==> src/rtl/anchor_scan_gen_if.sv <==
`default_nettype none
// ============================================================================
//  Module      : anchor_scan_gen_if
//  Description : Control and anchor handshake bundle for anchor_scan_gen.
//                master = the anchor generator, slave = controller/consumer.
//  Signals     : start, pause, anchor_ready          (to generator)
//                anchor_addr_out[31:0], anchor_valid,
//                row_idx[15:0], col_idx[15:0],
//                busy, done                           (from generator)
//  Revision    : 1.0  initial release
// ============================================================================
interface anchor_scan_gen_if;
  logic        start;
  logic        pause;
  logic        anchor_ready;
  logic [31:0] anchor_addr_out;
  logic        anchor_valid;
  logic [15:0] row_idx;
  logic [15:0] col_idx;
  logic        busy;
  logic        done;

  modport master (
    input  start, pause, anchor_ready,
    output anchor_addr_out, anchor_valid, row_idx, col_idx, busy, done
  );

  modport slave (
    output start, pause, anchor_ready,
    input  anchor_addr_out, anchor_valid, row_idx, col_idx, busy, done
  );
endinterface
`default_nettype wire

==> src/rtl/anchor_scan_gen.sv <==
`default_nettype none
// ============================================================================
//  Module      : anchor_scan_gen
//  Description : Computes the window anchor address sequence for a raster
//                scan of a V_IMAGE_LEN x H_IMAGE_LEN row-major image starting
//                at BASE_ADDR, one anchor per valid/ready transfer. Addresses
//                are built from incremental adds only (no multipliers).
//  Ports       : clk              rising-edge clock
//                rst_n            asynchronous active-low reset
//                bus (master)     start/pause/anchor_ready in;
//                                 anchor_addr_out, anchor_valid, row_idx,
//                                 col_idx, busy, done out
//  Option      : ANCHOR_SNAKE_EN  serpentine scan (odd rows run right-to-left)
//  Revision    : 1.0  initial release
// ============================================================================
module anchor_scan_gen #(
  parameter int unsigned H_IMAGE_LEN  = 35,
  parameter int unsigned V_IMAGE_LEN  = 35,
  parameter int unsigned H_WINDOW_LEN = 5,
  parameter int unsigned V_WINDOW_LEN = 5,
  parameter int unsigned STRIDE       = 1,
  parameter logic [31:0] BASE_ADDR    = 32'd0
) (
  input  logic               clk,
  input  logic               rst_n,
  anchor_scan_gen_if.master  bus
);

  // Output grid size
  localparam int unsigned c_h_out = (H_IMAGE_LEN - H_WINDOW_LEN) / STRIDE + 1;
  localparam int unsigned c_v_out = (V_IMAGE_LEN - V_WINDOW_LEN) / STRIDE + 1;

  localparam logic [15:0] c_col_last = 16'(c_h_out - 1);
  localparam logic [15:0] c_row_last = 16'(c_v_out - 1);
  localparam logic [31:0] c_stride   = 32'(STRIDE);
  // Address distance between the first anchors of consecutive output rows
  localparam logic [31:0] c_row_step = 32'(STRIDE * H_IMAGE_LEN);
`ifdef ANCHOR_SNAKE_EN
  // Offset of the right-most anchor from its row start (entry point of odd rows)
  localparam logic [31:0] c_rev_off  = 32'((c_h_out - 1) * STRIDE);
`endif

  localparam logic [1:0] c_idle = 2'd0;
  localparam logic [1:0] c_scan = 2'd1;
  localparam logic [1:0] c_done = 2'd2;

  logic [1:0]  r_state;
  logic [31:0] r_addr;
  logic [31:0] r_row_start;
  logic [15:0] r_row;
  logic [15:0] r_col;

  logic        w_valid;
  logic        w_xfer;
  logic        w_row_end;
  logic        w_last;
  logic [31:0] w_next_addr;
  logic [31:0] w_next_row_start;
  logic [15:0] w_next_row;
  logic [15:0] w_next_col;

  assign w_valid = (r_state == c_scan) && !bus.pause;
  assign w_xfer  = w_valid && bus.anchor_ready;

`ifdef ANCHOR_SNAKE_EN
  // Odd rows run right-to-left, so their end is column 0
  assign w_row_end = r_row[0] ? (r_col == 16'd0) : (r_col == c_col_last);
`else
  assign w_row_end = (r_col == c_col_last);
`endif
  assign w_last = (r_row == c_row_last) && w_row_end;

  // Next anchor position after a (non-final) transfer
  always_comb begin
    w_next_addr      = r_addr;
    w_next_row_start = r_row_start;
    w_next_row       = r_row;
    w_next_col       = r_col;
    if (w_row_end) begin
      w_next_row_start = r_row_start + c_row_step;
      w_next_row       = r_row + 16'd1;
`ifdef ANCHOR_SNAKE_EN
      if (r_row[0]) begin
        // odd -> even: restart at the left edge
        w_next_col  = 16'd0;
        w_next_addr = r_row_start + c_row_step;
      end else begin
        // even -> odd: enter at the right edge
        w_next_col  = c_col_last;
        w_next_addr = r_row_start + c_row_step + c_rev_off;
      end
`else
      w_next_col  = 16'd0;
      w_next_addr = r_row_start + c_row_step;
`endif
    end else begin
`ifdef ANCHOR_SNAKE_EN
      if (r_row[0]) begin
        w_next_col  = r_col - 16'd1;
        w_next_addr = r_addr - c_stride;
      end else begin
        w_next_col  = r_col + 16'd1;
        w_next_addr = r_addr + c_stride;
      end
`else
      w_next_col  = r_col + 16'd1;
      w_next_addr = r_addr + c_stride;
`endif
    end
  end

  always_ff @(posedge clk or negedge rst_n) begin
    if (!rst_n) begin
      r_state     <= c_idle;
      r_addr      <= 32'd0;
      r_row_start <= 32'd0;
      r_row       <= 16'd0;
      r_col       <= 16'd0;
    end else begin
      case (r_state)
        c_idle: begin
          if (bus.start) begin
            r_state     <= c_scan;
            r_addr      <= BASE_ADDR;
            r_row_start <= BASE_ADDR;
            r_row       <= 16'd0;
            r_col       <= 16'd0;
          end
        end
        c_scan: begin
          if (w_xfer) begin
            if (w_last) begin
              // Final anchor: position registers hold their values
              r_state <= c_done;
            end else begin
              r_addr      <= w_next_addr;
              r_row_start <= w_next_row_start;
              r_row       <= w_next_row;
              r_col       <= w_next_col;
            end
          end
        end
        c_done: begin
          r_state <= c_idle;
        end
        default: begin
          r_state <= c_idle;
        end
      endcase
    end
  end

  assign bus.anchor_addr_out = r_addr;
  assign bus.anchor_valid    = w_valid;
  assign bus.row_idx         = r_row;
  assign bus.col_idx         = r_col;
  assign bus.busy            = (r_state == c_scan);
  assign bus.done            = (r_state == c_done);

endmodule
`default_nettype wire
==> src/flat_wrapper.sv <==
// flat-port wrapper written by rule: the top's interface ports become plain ports
module anchor_scan_gen_flat 
#(
  parameter int unsigned H_IMAGE_LEN  = 35,
  parameter int unsigned V_IMAGE_LEN  = 35,
  parameter int unsigned H_WINDOW_LEN = 5,
  parameter int unsigned V_WINDOW_LEN = 5,
  parameter int unsigned STRIDE       = 1,
  parameter logic [31:0] BASE_ADDR    = 32'd0
)
  (clk, rst_n, bus_start, bus_pause, bus_anchor_ready, bus_anchor_addr_out, bus_anchor_valid, bus_row_idx, bus_col_idx, bus_busy, bus_done);
  anchor_scan_gen_if bus_i ();
  input  logic clk;
  input  logic rst_n;
  input wire logic [$bits(bus_i.start)-1:0] bus_start;
  input wire logic [$bits(bus_i.pause)-1:0] bus_pause;
  input wire logic [$bits(bus_i.anchor_ready)-1:0] bus_anchor_ready;
  output wire logic [$bits(bus_i.anchor_addr_out)-1:0] bus_anchor_addr_out;
  output wire logic [$bits(bus_i.anchor_valid)-1:0] bus_anchor_valid;
  output wire logic [$bits(bus_i.row_idx)-1:0] bus_row_idx;
  output wire logic [$bits(bus_i.col_idx)-1:0] bus_col_idx;
  output wire logic [$bits(bus_i.busy)-1:0] bus_busy;
  output wire logic [$bits(bus_i.done)-1:0] bus_done;
  assign bus_i.start = bus_start;
  assign bus_i.pause = bus_pause;
  assign bus_i.anchor_ready = bus_anchor_ready;
  assign bus_anchor_addr_out = bus_i.anchor_addr_out;
  assign bus_anchor_valid = bus_i.anchor_valid;
  assign bus_row_idx = bus_i.row_idx;
  assign bus_col_idx = bus_i.col_idx;
  assign bus_busy = bus_i.busy;
  assign bus_done = bus_i.done;
  anchor_scan_gen #(.H_IMAGE_LEN(H_IMAGE_LEN), .V_IMAGE_LEN(V_IMAGE_LEN), .H_WINDOW_LEN(H_WINDOW_LEN), .V_WINDOW_LEN(V_WINDOW_LEN), .STRIDE(STRIDE), .BASE_ADDR(BASE_ADDR)) u_core (.clk(clk), .rst_n(rst_n), .bus(bus_i));
endmodule
==> config.mk <==
export PLATFORM = asap7
export DESIGN_NAME = anchor_scan_gen_flat
export DESIGN_NICKNAME = d
export VERILOG_FILES = /design/src/rtl/anchor_scan_gen_if.sv /design/src/rtl/anchor_scan_gen.sv /design/src/flat_wrapper.sv
export SDC_FILE = /design/constraint.sdc
export NUM_CORES = 1
export LEC_CHECK = 0
export ABC_CLOCK_PERIOD_IN_PS = 760
export BUFFER_PORTS_ARGS = -buffer_cell BUFx2_ASAP7_75t_R
export CORE_ASPECT_RATIO = 0.8
export CORE_MARGIN = 1.2
export CORE_UTILIZATION = 26
export CORNER = WC
export CTS_CLUSTER_SIZE = 24
export DETAILED_ROUTE_END_ITERATION = 7
export SETUP_SLACK_MARGIN = 15.0
export SKIP_LAST_GASP = 1
export SLEW_MARGIN = 20
export SYNTH_ARGS = -nofsm -noshare
export SYNTH_HDL_FRONTEND = slang
export SYNTH_SLANG_ARGS = --single-unit
==> constraint.sdc <==
# times in ps, capacitances in fF
create_clock -name clk -period 760 [get_ports clk]
set_input_delay 76 -clock clk [delete_from_list [all_inputs] [get_ports clk]]
set_output_delay 76 -clock clk [all_outputs]
set_load 2 [all_outputs]
### Word level (Yosys, flattened, before mapping)

Index checks and enable logic that the tools add are counted.
Widths: inputs -> output; s select.

| word-level totals | value |
|---|---|
| input port bits | 5 |
| register bits after elaboration | 98 |

| cells by class | value |
|---|---|
| add/subtract/negate cells | 4 |
| equal/unequal tests | 9 |
| reductions and logical operators | 9 |
| muxes and demuxes | 22 |

Operators by type and width:

| kind | count |
|---|---|
| $mux 32 | 7 |
| $pmux 32 s2 | 2 |
| $mux 16 | 7 |
| $pmux 16 s2 | 2 |
| $add 16x1->16 const B | 2 |
| $add 32x1->32 const B | 1 |
| $add 32x6->32 const B | 1 |
| $eq 16x5->1 const B | 2 |
| $mux 2 | 3 |
| $ne 2x1->1 const B | 3 |
| $reduce_and 5->1 | 1 |
| $ne 2x2->1 const B | 2 |
| $pmux 2 s2 | 1 |
| $reduce_and 4->1 | 1 |
| $logic_and 1x1->1 | 3 |
| $reduce_and 3->1 | 1 |
| $eq 2x1->1 const B | 1 |
| $eq 2x2->1 const B | 1 |
| $logic_not 2->1 | 1 |
| $reduce_bool 2->1 | 1 |
| $logic_not 1->1 | 1 |

### Longest topological paths before layout

Gate-level depths: netlist (run 1).

| logic depth | value |
|---|---|
| word-level depth | 5 |
| gate-level depth with buffers | 10 |
| depth with buffers taken out | 7 |

### Worst setup path after synthesis (run 1)

OpenSTA, ideal clock, no wires.

| timing | value |
|---|---|
| path type | register -> register |
| from | register u_core.r_col[2], in the netlist u_core.bus.col_idx[2] |
| to | register u_core.r_col[15], in the netlist u_core.bus.col_idx[15] |
| arrival | 552.3 ps |
| setup time | 34.0 ps |
| cell stages (with the launch flop) | 8 |
| setup slack | 173.7 ps |
| period minus slack after synthesis | 586.3 ps |
| cell sequence | DFFASRHQNx1 -> OR5x1 -> OR3x1 -> OR4x1 -> OR4x1 -> OR4x1 -> XNOR2x2 -> AND2x2 |

| between the ends | value |
|---|---|
| cells in the longest elaborated chain, start to end | 5 |
| elaborated cells between the ends (all ways) | 9 |

Ends and longest elaborated chain:

| element | line | text |
|---|---|---|
| start: declaration | anchor_scan_gen.sv:51 | `logic [15:0] r_col;` |
| start signal: assignment | anchor_scan_gen.sv:139 | `r_col <= w_next_col;` |
| $add 16x1->16 or $eq 16x5->1 (tied branches) | anchor_scan_gen.sv:106, anchor_scan_gen.sv:69 |  |
| $mux 16 | anchor_scan_gen.sv:79 | `if (w_row_end) begin` |
| $mux 16 | anchor_scan_gen.sv:132 | `if (w_last) begin` |
| $mux 16 | anchor_scan_gen.sv:131 | `if (w_xfer) begin` |
| $pmux 16 s2 | anchor_scan_gen.sv:120 | `case (r_state)` |

Parallel ways exist; a longest one is shown, timed or not. The select of a mux whose other input is x is not followed.
A chain may end at the register's enable or synchronous reset.

### Final worst setup path (run 1)

| timing | value |
|---|---|
| from | register u_core.r_addr[0], in the netlist u_core.bus.anchor_addr_out[0] |
| to | register u_core.r_addr[30], in the netlist u_core.bus.anchor_addr_out[30] |

| between the ends | value |
|---|---|
| cells in the longest elaborated chain, start to end | 5 |

Ends and longest elaborated chain:

| element | line | text |
|---|---|---|
| start: declaration | anchor_scan_gen.sv:48 | `logic [31:0] r_addr;` |
| start signal: assignment | anchor_scan_gen.sv:136 | `r_addr <= w_next_addr;` |
| $add 32x1->32 | anchor_scan_gen.sv:107 | `w_next_addr = r_addr + c_stride;` |
| $mux 32 | anchor_scan_gen.sv:79 |  |
| $mux 32 | anchor_scan_gen.sv:132 |  |
| $mux 32 | anchor_scan_gen.sv:131 |  |
| $pmux 32 s2 | anchor_scan_gen.sv:120 |  |

No other way between the ends. The select of a mux whose other input is x is not followed.

==> flow_metrics.tcl, run 1 <==
set metrics [dict create \
    cts_tree "done" \
    syn2layout_area_growth_pct 12.5 \
    cts_setup_buffers 0 \
    portBuffers 71 \
    cp-start-kind "flop" \
    via_count 7212 \
    worst_skew_pair.late_latency_ps 103 \
    die_h_um 19.2 \
    ctsHoldBuffers 0 \
    htree_levels 3 \
    clk_pin_slew_worst_paths_ps 46 \
    cp-end-kind "flop" \
    cts_resized 0 \
    hold_path.class "in2async" \
    avgViaCountPerCell 7.57 \
    vdd_drop_max_mv 1.09 \
    grt_pass1_vias 6234 \
    clock_path_buffers 2 \
    period_needed_ps 651 \
    n_antenna_cell 0 \
    drt-wirelength-per-cell_um 2.45 \
    num_rows 61 \
    finalSetupViolCount 0 \
    reg2regPathDepth 7 \
    cap_violations 0 \
    initial_core_util_pct 26.7 \
    synth-seq-cells 98 \
    crit_type "reg2reg" \
    place_congestion 0.545 \
    leakage_nw 1090 \
    ys_warn_count 1 \
    syn_area_per_cell_um2 0.133 \
    min_period_over_period_pct 85.7 \
    wl_um 2330 \
    crit_top_cell "OR4x1" \
    worstMarginPinSlew_ps 225 \
    dieArea_um2 450 \
    rsz0062_at_grt "no" \
    die_w_um 23.4 \
    drt-initial-drc-count 184 \
    clock-sinks 98 \
    grt_util_all_layers_pct 6.16 \
    setup_tns_ps 0 \
    final_core_utilization_pct 30.0 \
    syn-cell-area_um2 92.0 \
    cp_slowest_cell "DFFASRHQNx1" \
    slew_headroom_pct 29.8 \
    finalMaxSlewViolations 0 \
    cts_inserted_buffers 9 \
    ios 72 \
    antenna_left 0 \
    cts-root-buf "BUFx4" \
    synthCells 691 \
    grt_first_pass_wirelength_um 3520 \
    cp.arrival_ps 751 \
    seq_area_frac_synth_pct 40.4 \
    first_pass_iters 4 \
    crit_required_ps 860 \
    synth_cell_types 35 \
    drive_gt1_share_pct 24.1 \
    max_freq_mhz 1540 \
    dpl.hpwl_um 1710 \
    fin_skew_ps 8.73 \
    drcViolationCount 0 \
    final_nets 831 \
    grt_max_degree 57 \
    power_density_nw_per_um2 2410 \
    cp_max_fo 9 \
    core_um2 345 \
    crit_chain "OR5x1 > OR4x1 > OR4x1 > OR3x1 > XNOR2x1 > AO32x1 > AO21x2" \
    status "completed" \
    hold_viol 0 \
    grt-ovfl-total 0 \
    slowest_delay_ps 133 \
]
## cells by family after synthesis
kind of cell	count (synthesis)	synth area share (%)
AOI/OAI and AO/OA	194	22.9
xor gates and xnor gates	31	5.42
buffers and inverters	154	9.51
DFF	98	40.4
other	1	0.0476
and+or+nand+nor	213	21.8
## report_power, final
group	switching [mW]	internal (mW)	total, mW
Clock	0.0453	0.0251	0.0704
Sequential	0.0149	0.0943	0.109
Combinational	0.0372	0.0317	0.0697
## worst max-delay path, delay by kind of cell, from the launching register on
family           cells  cell delay [ps]
AO/OA/AOI/OAI        2               87
XOR/XNOR             1               38
flip-flops           1              133
AND/OR/NAND/NOR      4              385
## through the flow
stage	power [mW]	setup WS (ps)	instance area [um2]	cells	hold WS, ps
6_report	0.250	109	104	953	9.81
5_1_grt	0.260	95.0	104	953	8.15
4_1_cts	0.251	117	103	951	14.4
3_5_place_dp	0.182	121	102	935	87.5
3_3_place_gp	0.181	121	102	935	87.7
2_1_floorplan	0.165	174	96.2	788	47.8
## final cells by class
type / instances / area, um2
Tap cell: 122 / 3.56
Inverter: 93 / 4.07
Multi-Input combinational cell: 438 / 46.1
Fill cell: 1677 / 242
Tie cell: 98 / 4.29
Timing Repair Buffer: 88 / 6.68
Sequential cell: 98 / 37.1
Clock buffer: 10 / 1.12
Clock inverter: 6 / 0.598
## cell usage in the layout, fill, tap and decap left out, types with 11 or more instances in the layout
cell,Yosys,final
DFFASRHQNx1,98,98
TIEHIx1,1,98
INVx1,93,93
BUFx2,57,81
AO21x1,68,67
OR3x1,49,49
OAI21x1,30,30
AND3x1,28,28
NAND2x1,27,27
AO32x1,27,27
OA21x2,26,26
NOR2x1,26,26
OR4x1,25,25
XNOR2x2,25,25
AND2x2,16,16
OR2x2,11,11
OAI22x1,11,11
## path summary, 6_finish.rpt
check | from | end | slack (ps)
max reg2reg | u_core.bus.anchor_addr_out[0] | u_core.bus.anchor_addr_out[30] | 109
min reg2reg | u_core.bus.row_idx[15] | u_core.bus.row_idx[15] | 87
max in group asynchronous | rst_n | u_core.r_row_start[17] | 529
min | rst_n | u_core.bus.anchor_addr_out[24] | 10
min in group clk | bus_start | u_core.r_state[0] | 18
max | u_core.bus.anchor_addr_out[0] | u_core.bus.anchor_addr_out[30] | 109
## per-layer routing
metal | GRT usage, % | wire length (um)
M2 | 16.0 | 1000
M3 | 11.1 | 1040
M4 | 2.18 | 250
M5 | 0.882 | 35
M6 | 0 | 0
M7 | 0 | 0
## synthesized netlist by cell type (all sizes together)
master,n,area (um2)
XOR2,5,0.802
NAND3,3,0.481
OR5,9,1.05
OA21,26,2.65
AOI21,10,1.17
NOR3,3,0.481
AND4,10,1.02
XNOR2,26,4.18
AND3,28,2.45
OR4,25,2.55
AO211,1,0.233
TIEHI,1,0.0437
BUF,61,4.68
AO22,8,1.05
AND2,16,1.40
AO21,69,6.05
AO221,1,0.146
AO32,27,3.15
AND5,6,0.700
OA211,6,0.700
DFFASRHQN,98,37.1
INV,93,4.07
AOI211,1,0.175
OR3,49,4.29
OAI21,30,3.50
AO222,1,0.175
NAND2,27,2.36
NOR2,26,2.27
OAI22,11,1.60
OA22,3,0.437
OR2,11,0.962
## flip-flops by register name (all words and copies together), names as in the netlist
register and flops:
u_core.bus.anchor_addr_out 32, u_core.bus.col_idx 16, u_core.r_row_start 32, u_core.r_state 2, u_core.bus.row_idx 16
No activity file was read; power rests on OpenSTA's default activity.
==> inputs of run 2 (changes only) <==
--- a/config.mk
+++ b/config.mk
@@ -5,6 +5,7 @@
 export SDC_FILE = /design/constraint.sdc
 export NUM_CORES = 1
 export LEC_CHECK = 0
+export ABC_AREA = 1
 export ABC_CLOCK_PERIOD_IN_PS = 760
 export BUFFER_PORTS_ARGS = -buffer_cell BUFx2_ASAP7_75t_R
 export CORE_ASPECT_RATIO = 0.8
==> flow_metrics.tcl, run 2 <==
set metrics [dict create \
    status "completed" \
    grt_pass1_vias 7993 \
    die_w_um 26.6 \
    leakage_nw 1540 \
    grt_util_m4_pct 1.77 \
    cap_violations 0 \
    n_antenna_cell 0 \
    worst_skew_pair.late_latency_ps 82 \
    core_um2 463 \
    first_pass_iters 3 \
    r2r_start "u_core.r_state[1]" \
    setup_tns_ps 0 \
    grt-ovfl-total 0 \
    seq_area_frac_synth_pct 30.4 \
    period_needed_ps 611 \
    r2r-end "u_core.bus.anchor_addr_out[15]" \
    clock-sinks 98 \
    die_h_um 21.8 \
    synthFlopType "DFFASRHQNx1" \
    m2_usage_pct 15.0 \
    top_usage_layer "M2" \
    synth-seq-cells 98 \
    synth_cell_types 32 \
    drive_gt1_share_pct 19.4 \
    cp-end-kind "flop" \
    portBuffers 71 \
    synthCells 990 \
    grt_first_pass_wirelength_um 4400 \
    initial_core_util_pct 26.4 \
    netlist_top_cells_count "184 x OAI21x1, 150 x NAND2x1, 134 x INVx1" \
    antenna_left 0 \
    fillers 2188 \
    ios 72 \
    synth_area_leaders "DFFASRHQNx1 30%, OAI21x1 18%, NAND2x1 11%" \
    power_density_nw_per_um2 1950 \
    syn2layout_area_growth_pct 11.7 \
    final_cell_mix "184 x OAI21x1, 150 x NAND2x1, 134 x INVx1" \
    async_reset_ff_share_pct 100 \
    drcViolationCount 0 \
    cts-root-buf "BUFx8" \
    slew_headroom_pct 26.8 \
    synth_top_area_share_pct 30.4 \
    cts_tree "done" \
    fin_skew_ps 5.65 \
    fin_cells 1294 \
    cts_setup_buffers 0 \
    via_count 8853 \
    whs_ps 17.2 \
    reg2regPathDepth 7 \
    grt_util_all_layers_pct 6.02 \
    clock_path_buffers 2 \
    hold_viol 0 \
    finalSetupViolCount 0 \
    dieArea_um2 580 \
    syn-cell-area_um2 122 \
    crit_type "reg2reg" \
    wl_um 2850 \
    drt-wirelength-per-cell_um 2.20 \
    worstMarginPinSlew_ps 234 \
    synth_top_cell_by_area "DFFASRHQNx1" \
    finalMaxSlewViolations 0 \
    htree_levels 3 \
    place_congestion 0.560 \
    final_nets 1152 \
    grt_max_degree 66 \
    crit_required_ps 806 \
    min_period_over_period_pct 80.4 \
    cts_inserted_buffers 9 \
    dpl.hpwl_um 2180 \
    drt-initial-drc-count 175 \
    use_m3_pct 11.3 \
    cts_resized 0 \
    cp_max_fo 23 \
    cp.arrival_ps 657 \
    final_common_cell "OAI21x1" \
    dp.cells 1276 \
    vdd_drop_max_mv 0.834 \
    clk_pin_slew_worst_paths_ps 27 \
    final_core_utilization_pct 29.5 \
    avgViaCountPerCell 6.84 \
    synthMostInstantiatedCell "OAI21x1" \
    cp-start-kind "flop" \
    ys_warn_count 1 \
    reg2reg_slack_ps 149 \
    num_rows 71 \
    hold_path.class "in2async" \
    syn_area_per_cell_um2 0.123 \
    max_freq_mhz 1640 \
    rsz0062_at_grt "no" \
    ctsHoldBuffers 0 \
]
run 2: metal layers:
| metal | routed length, um | vias to the layer above |
|---|---|---|
| M7 | 0 | - |
| M6 | 0 | 0 |
| M5 | 63 | 0 |
| M4 | 239 | 64 |
| M3 | 1340 | 395 |
| M2 | 1210 | 5032 |
| M1 | - | 3362 |
run 2: worst max path at each step:
stage                                     start                              to
final                         u_core.r_state[1]  u_core.bus.anchor_addr_out[15]
after global routing          u_core.r_state[1]  u_core.bus.anchor_addr_out[15]
after CTS                     u_core.r_state[1]  u_core.bus.anchor_addr_out[15]
after detailed placement      u_core.r_state[1]  u_core.bus.anchor_addr_out[15]
after global placement        u_core.r_state[1]   u_core.bus.anchor_addr_out[9]
after floorplan           u_core.bus.col_idx[0]           u_core.r_row_start[0]
run 2: per-stage QoR:
step / total power, mW / instance area [um2] / setup WS (ps)
3_5_place_dp: 0.172 / 133 / 147
2_1_floorplan: 0.154 / 126 / 264
4_1_cts: 0.269 / 136 / 143
5_1_grt: 0.278 / 136 / 120
3_3_place_gp: 0.172 / 133 / 149
6_report: 0.266 / 136 / 149
run 2: cell type report:
class,instances,area [um2],area share (%)
multi-input cells,707,74.3,54.5
repair buffers,85,7.03,5.16
inverters,148,6.74,4.94
clock buffers,14,2.51,1.84
tie cells,98,4.29,3.15
well taps,142,4.14,3.04
clock inverters,2,0.175,0.128
flip-flops and latches,98,37.1,27.3
run 2: kinds of logic after synthesis:
logic type,synth area share (%)
xor+xnor,3.55
compound gates,25.9
buf+inv,8.65
simple gates,31.5
other cells,0.0358
flops,30.4
run 2: report_power, final:
group	internal, mW	switching (mW)
Clock	0.0515	0.0435
Combinational	0.0310	0.0452
Sequential	0.0827	0.0103
run 2: worst max-delay path, cell delays in order (launching register included):
cell	delay, ps
DFFASRHQNx1	108
INVx1	39
NOR2x2	23
BUFx2	119
OAI21x1	63
NOR2x2	97
INVx2	81
OAI22x1	38
==> inputs of run 3 (changes only) <==
--- a/config.mk
+++ b/config.mk
@@ -6,7 +6,7 @@
 export NUM_CORES = 1
 export LEC_CHECK = 0
 export ABC_AREA = 1
-export ABC_CLOCK_PERIOD_IN_PS = 760
+export ABC_CLOCK_PERIOD_IN_PS = 610
 export BUFFER_PORTS_ARGS = -buffer_cell BUFx2_ASAP7_75t_R
 export CORE_ASPECT_RATIO = 0.8
 export CORE_MARGIN = 1.2
==> constraint.sdc (replaced) <==
# times in ps, capacitances in fF
create_clock -name clk -period 610 [get_ports clk]
set_input_delay 61 -clock clk [delete_from_list [all_inputs] [get_ports clk]]
set_output_delay 61 -clock clk [all_outputs]
set_load 2 [all_outputs]
==> flow_metrics.tcl, run 3 (synthesized netlist as in run 2, its figures left out) <==
set metrics [dict create \
    status "completed" \
    slew_headroom_pct 39.9 \
    drcViolationCount 0 \
    cp_top_family "simple AND/OR/NAND/NOR gates" \
    hold_path.class "in2async" \
    slowest_delay_ps 136 \
    worst_skew_pair.late_latency_ps 85 \
    clock_path_buffers 2 \
    grt_util_all_layers_pct 6.13 \
    cts_tree "done" \
    grt_pass1_vias 8182 \
    dpl.hpwl_um 2210 \
    grt_first_pass_wirelength_um 4500 \
    max_freq_mhz 1790 \
    crit_top_cell "NOR2x2" \
    drt-initial-drc-count 127 \
    final_common_cell "OAI21x1" \
    finalPower_uw 318 \
    crit_chain "INVx5 > NOR2x2 > NAND3x2 > NOR2x2 > NAND2x2 > NOR2x2 > AOI21x1 > BUFx3 > NOR2x1 > AOI21x1" \
    cp-end-kind "flop" \
    ios 72 \
    worstMarginPinSlew_ps 192 \
    ctsHoldBuffers 0 \
    power_density_nw_per_um2 2340 \
    cts_inserted_buffers 9 \
    cts_setup_buffers 0 \
    fin_skew_ps 5.50 \
    wl_um 2880 \
    path_buf_inv 2 \
    final_nets 1160 \
    rsz0062_at_grt "no" \
    final_cell_mix "184 x OAI21x1, 150 x NAND2x1, 134 x INVx1" \
    clock-sinks 98 \
    finalMaxSlewViolations 0 \
    dieArea_um2 580 \
    via_count 8941 \
    setup_tns_ps 0 \
    cts-root-buf "BUFx8" \
    num_rows 71 \
    whs_ps 15.6 \
    drive_gt1_share_pct 19.9 \
    portBuffers 71 \
    htree_levels 3 \
    period_needed_ps 558 \
    place_congestion 0.558 \
    reg2regPathDepth 10 \
    dp.cells 1286 \
    dr_wl_m3_um 1340 \
    crit_cells 10 \
    dr_wl_m4_um 224 \
    syn2layout_area_growth_pct 11.6 \
    cp-start-kind "flop" \
    avgViaCountPerCell 6.87 \
    fillers 2172 \
    initial_core_util_pct 26.4 \
    crit_type "reg2reg" \
    cp_max_fo 19 \
    wl_m2_um 1250 \
    vdd_drop_max_mv 0.954 \
    cts_resized 0 \
    drt-wirelength-per-cell_um 2.21 \
    hold_viol 0 \
    clk_pin_slew_worst_paths_ps 30 \
    leakage_nw 1540 \
    first_pass_iters 3 \
    grt-ovfl-total 0 \
    die_h_um 21.8 \
    cap_violations 0 \
    crit_required_ps 662 \
    antenna_left 0 \
    cp.arrival_ps 610 \
    fin_cells 1302 \
    cp_slowest_cell "DFFASRHQNx1" \
    die_w_um 26.6 \
    finalSetupViolCount 0 \
    core_um2 463 \
    grt_max_degree 48 \
    min_period_over_period_pct 91.4 \
    n_antenna_cell 0 \
]
run 3: changes by cell type in the layout (fill, tap and decap cells not counted), sizes merged:
cell,before,now
INV,150,154
BUF,99,103
run 3: through the flow:
step,setup WS [ps],utilization [%],instance area [um2]
floorplan,114,-,126
global placement,62.7,28.9,134
detailed placement,56.3,28.9,134
CTS,53.6,29.4,136
global route,34.1,29.4,136
finish,52.2,29.4,136
run 3: cell type report:
type	count	area (um2)	share of cell area [%]
clock inverters	6	0.496	0.364
flip-flops and latches	98	37.1	27.3
tie cells	98	4.29	3.15
inverters	148	6.74	4.95
clock buffers	10	1.75	1.28
well taps	142	4.14	3.04
repair buffers	93	7.36	5.41
multi-input cells	707	74.3	54.5
run 3: per-layer routing:
layer | share of wire, % | track usage (%) | vias up
M3 | 47 | 11.4 | 414
M2 | 43 | 15.5 | 5088
M1 | - | - | 3378
M7 | 0 | 0 | -
M6 | 0 | 0 | 0
M4 | 7.8 | 1.61 | 61
M5 | 2.3 | 1.41 | 0
run 3: worst paths after layout:
kind / start / to / slack, ps
min reg2reg: u_core.bus.anchor_addr_out[5] / u_core.bus.anchor_addr_out[5] / 103
max in group asynchronous: rst_n / u_core.bus.row_idx[5] / 421
max reg2reg: u_core.bus.col_idx[0] / u_core.bus.anchor_addr_out[3] / 52
min in group clk: bus_anchor_ready / u_core.r_state[1] / 36
min: rst_n / u_core.r_row_start[28] / 16
max: u_core.bus.col_idx[0] / u_core.bus.anchor_addr_out[3] / 52
run 3: power by group:
group          internal [mW]  switching (mW)
registers              0.103          0.0125
clock network         0.0474          0.0581
logic                 0.0387          0.0573
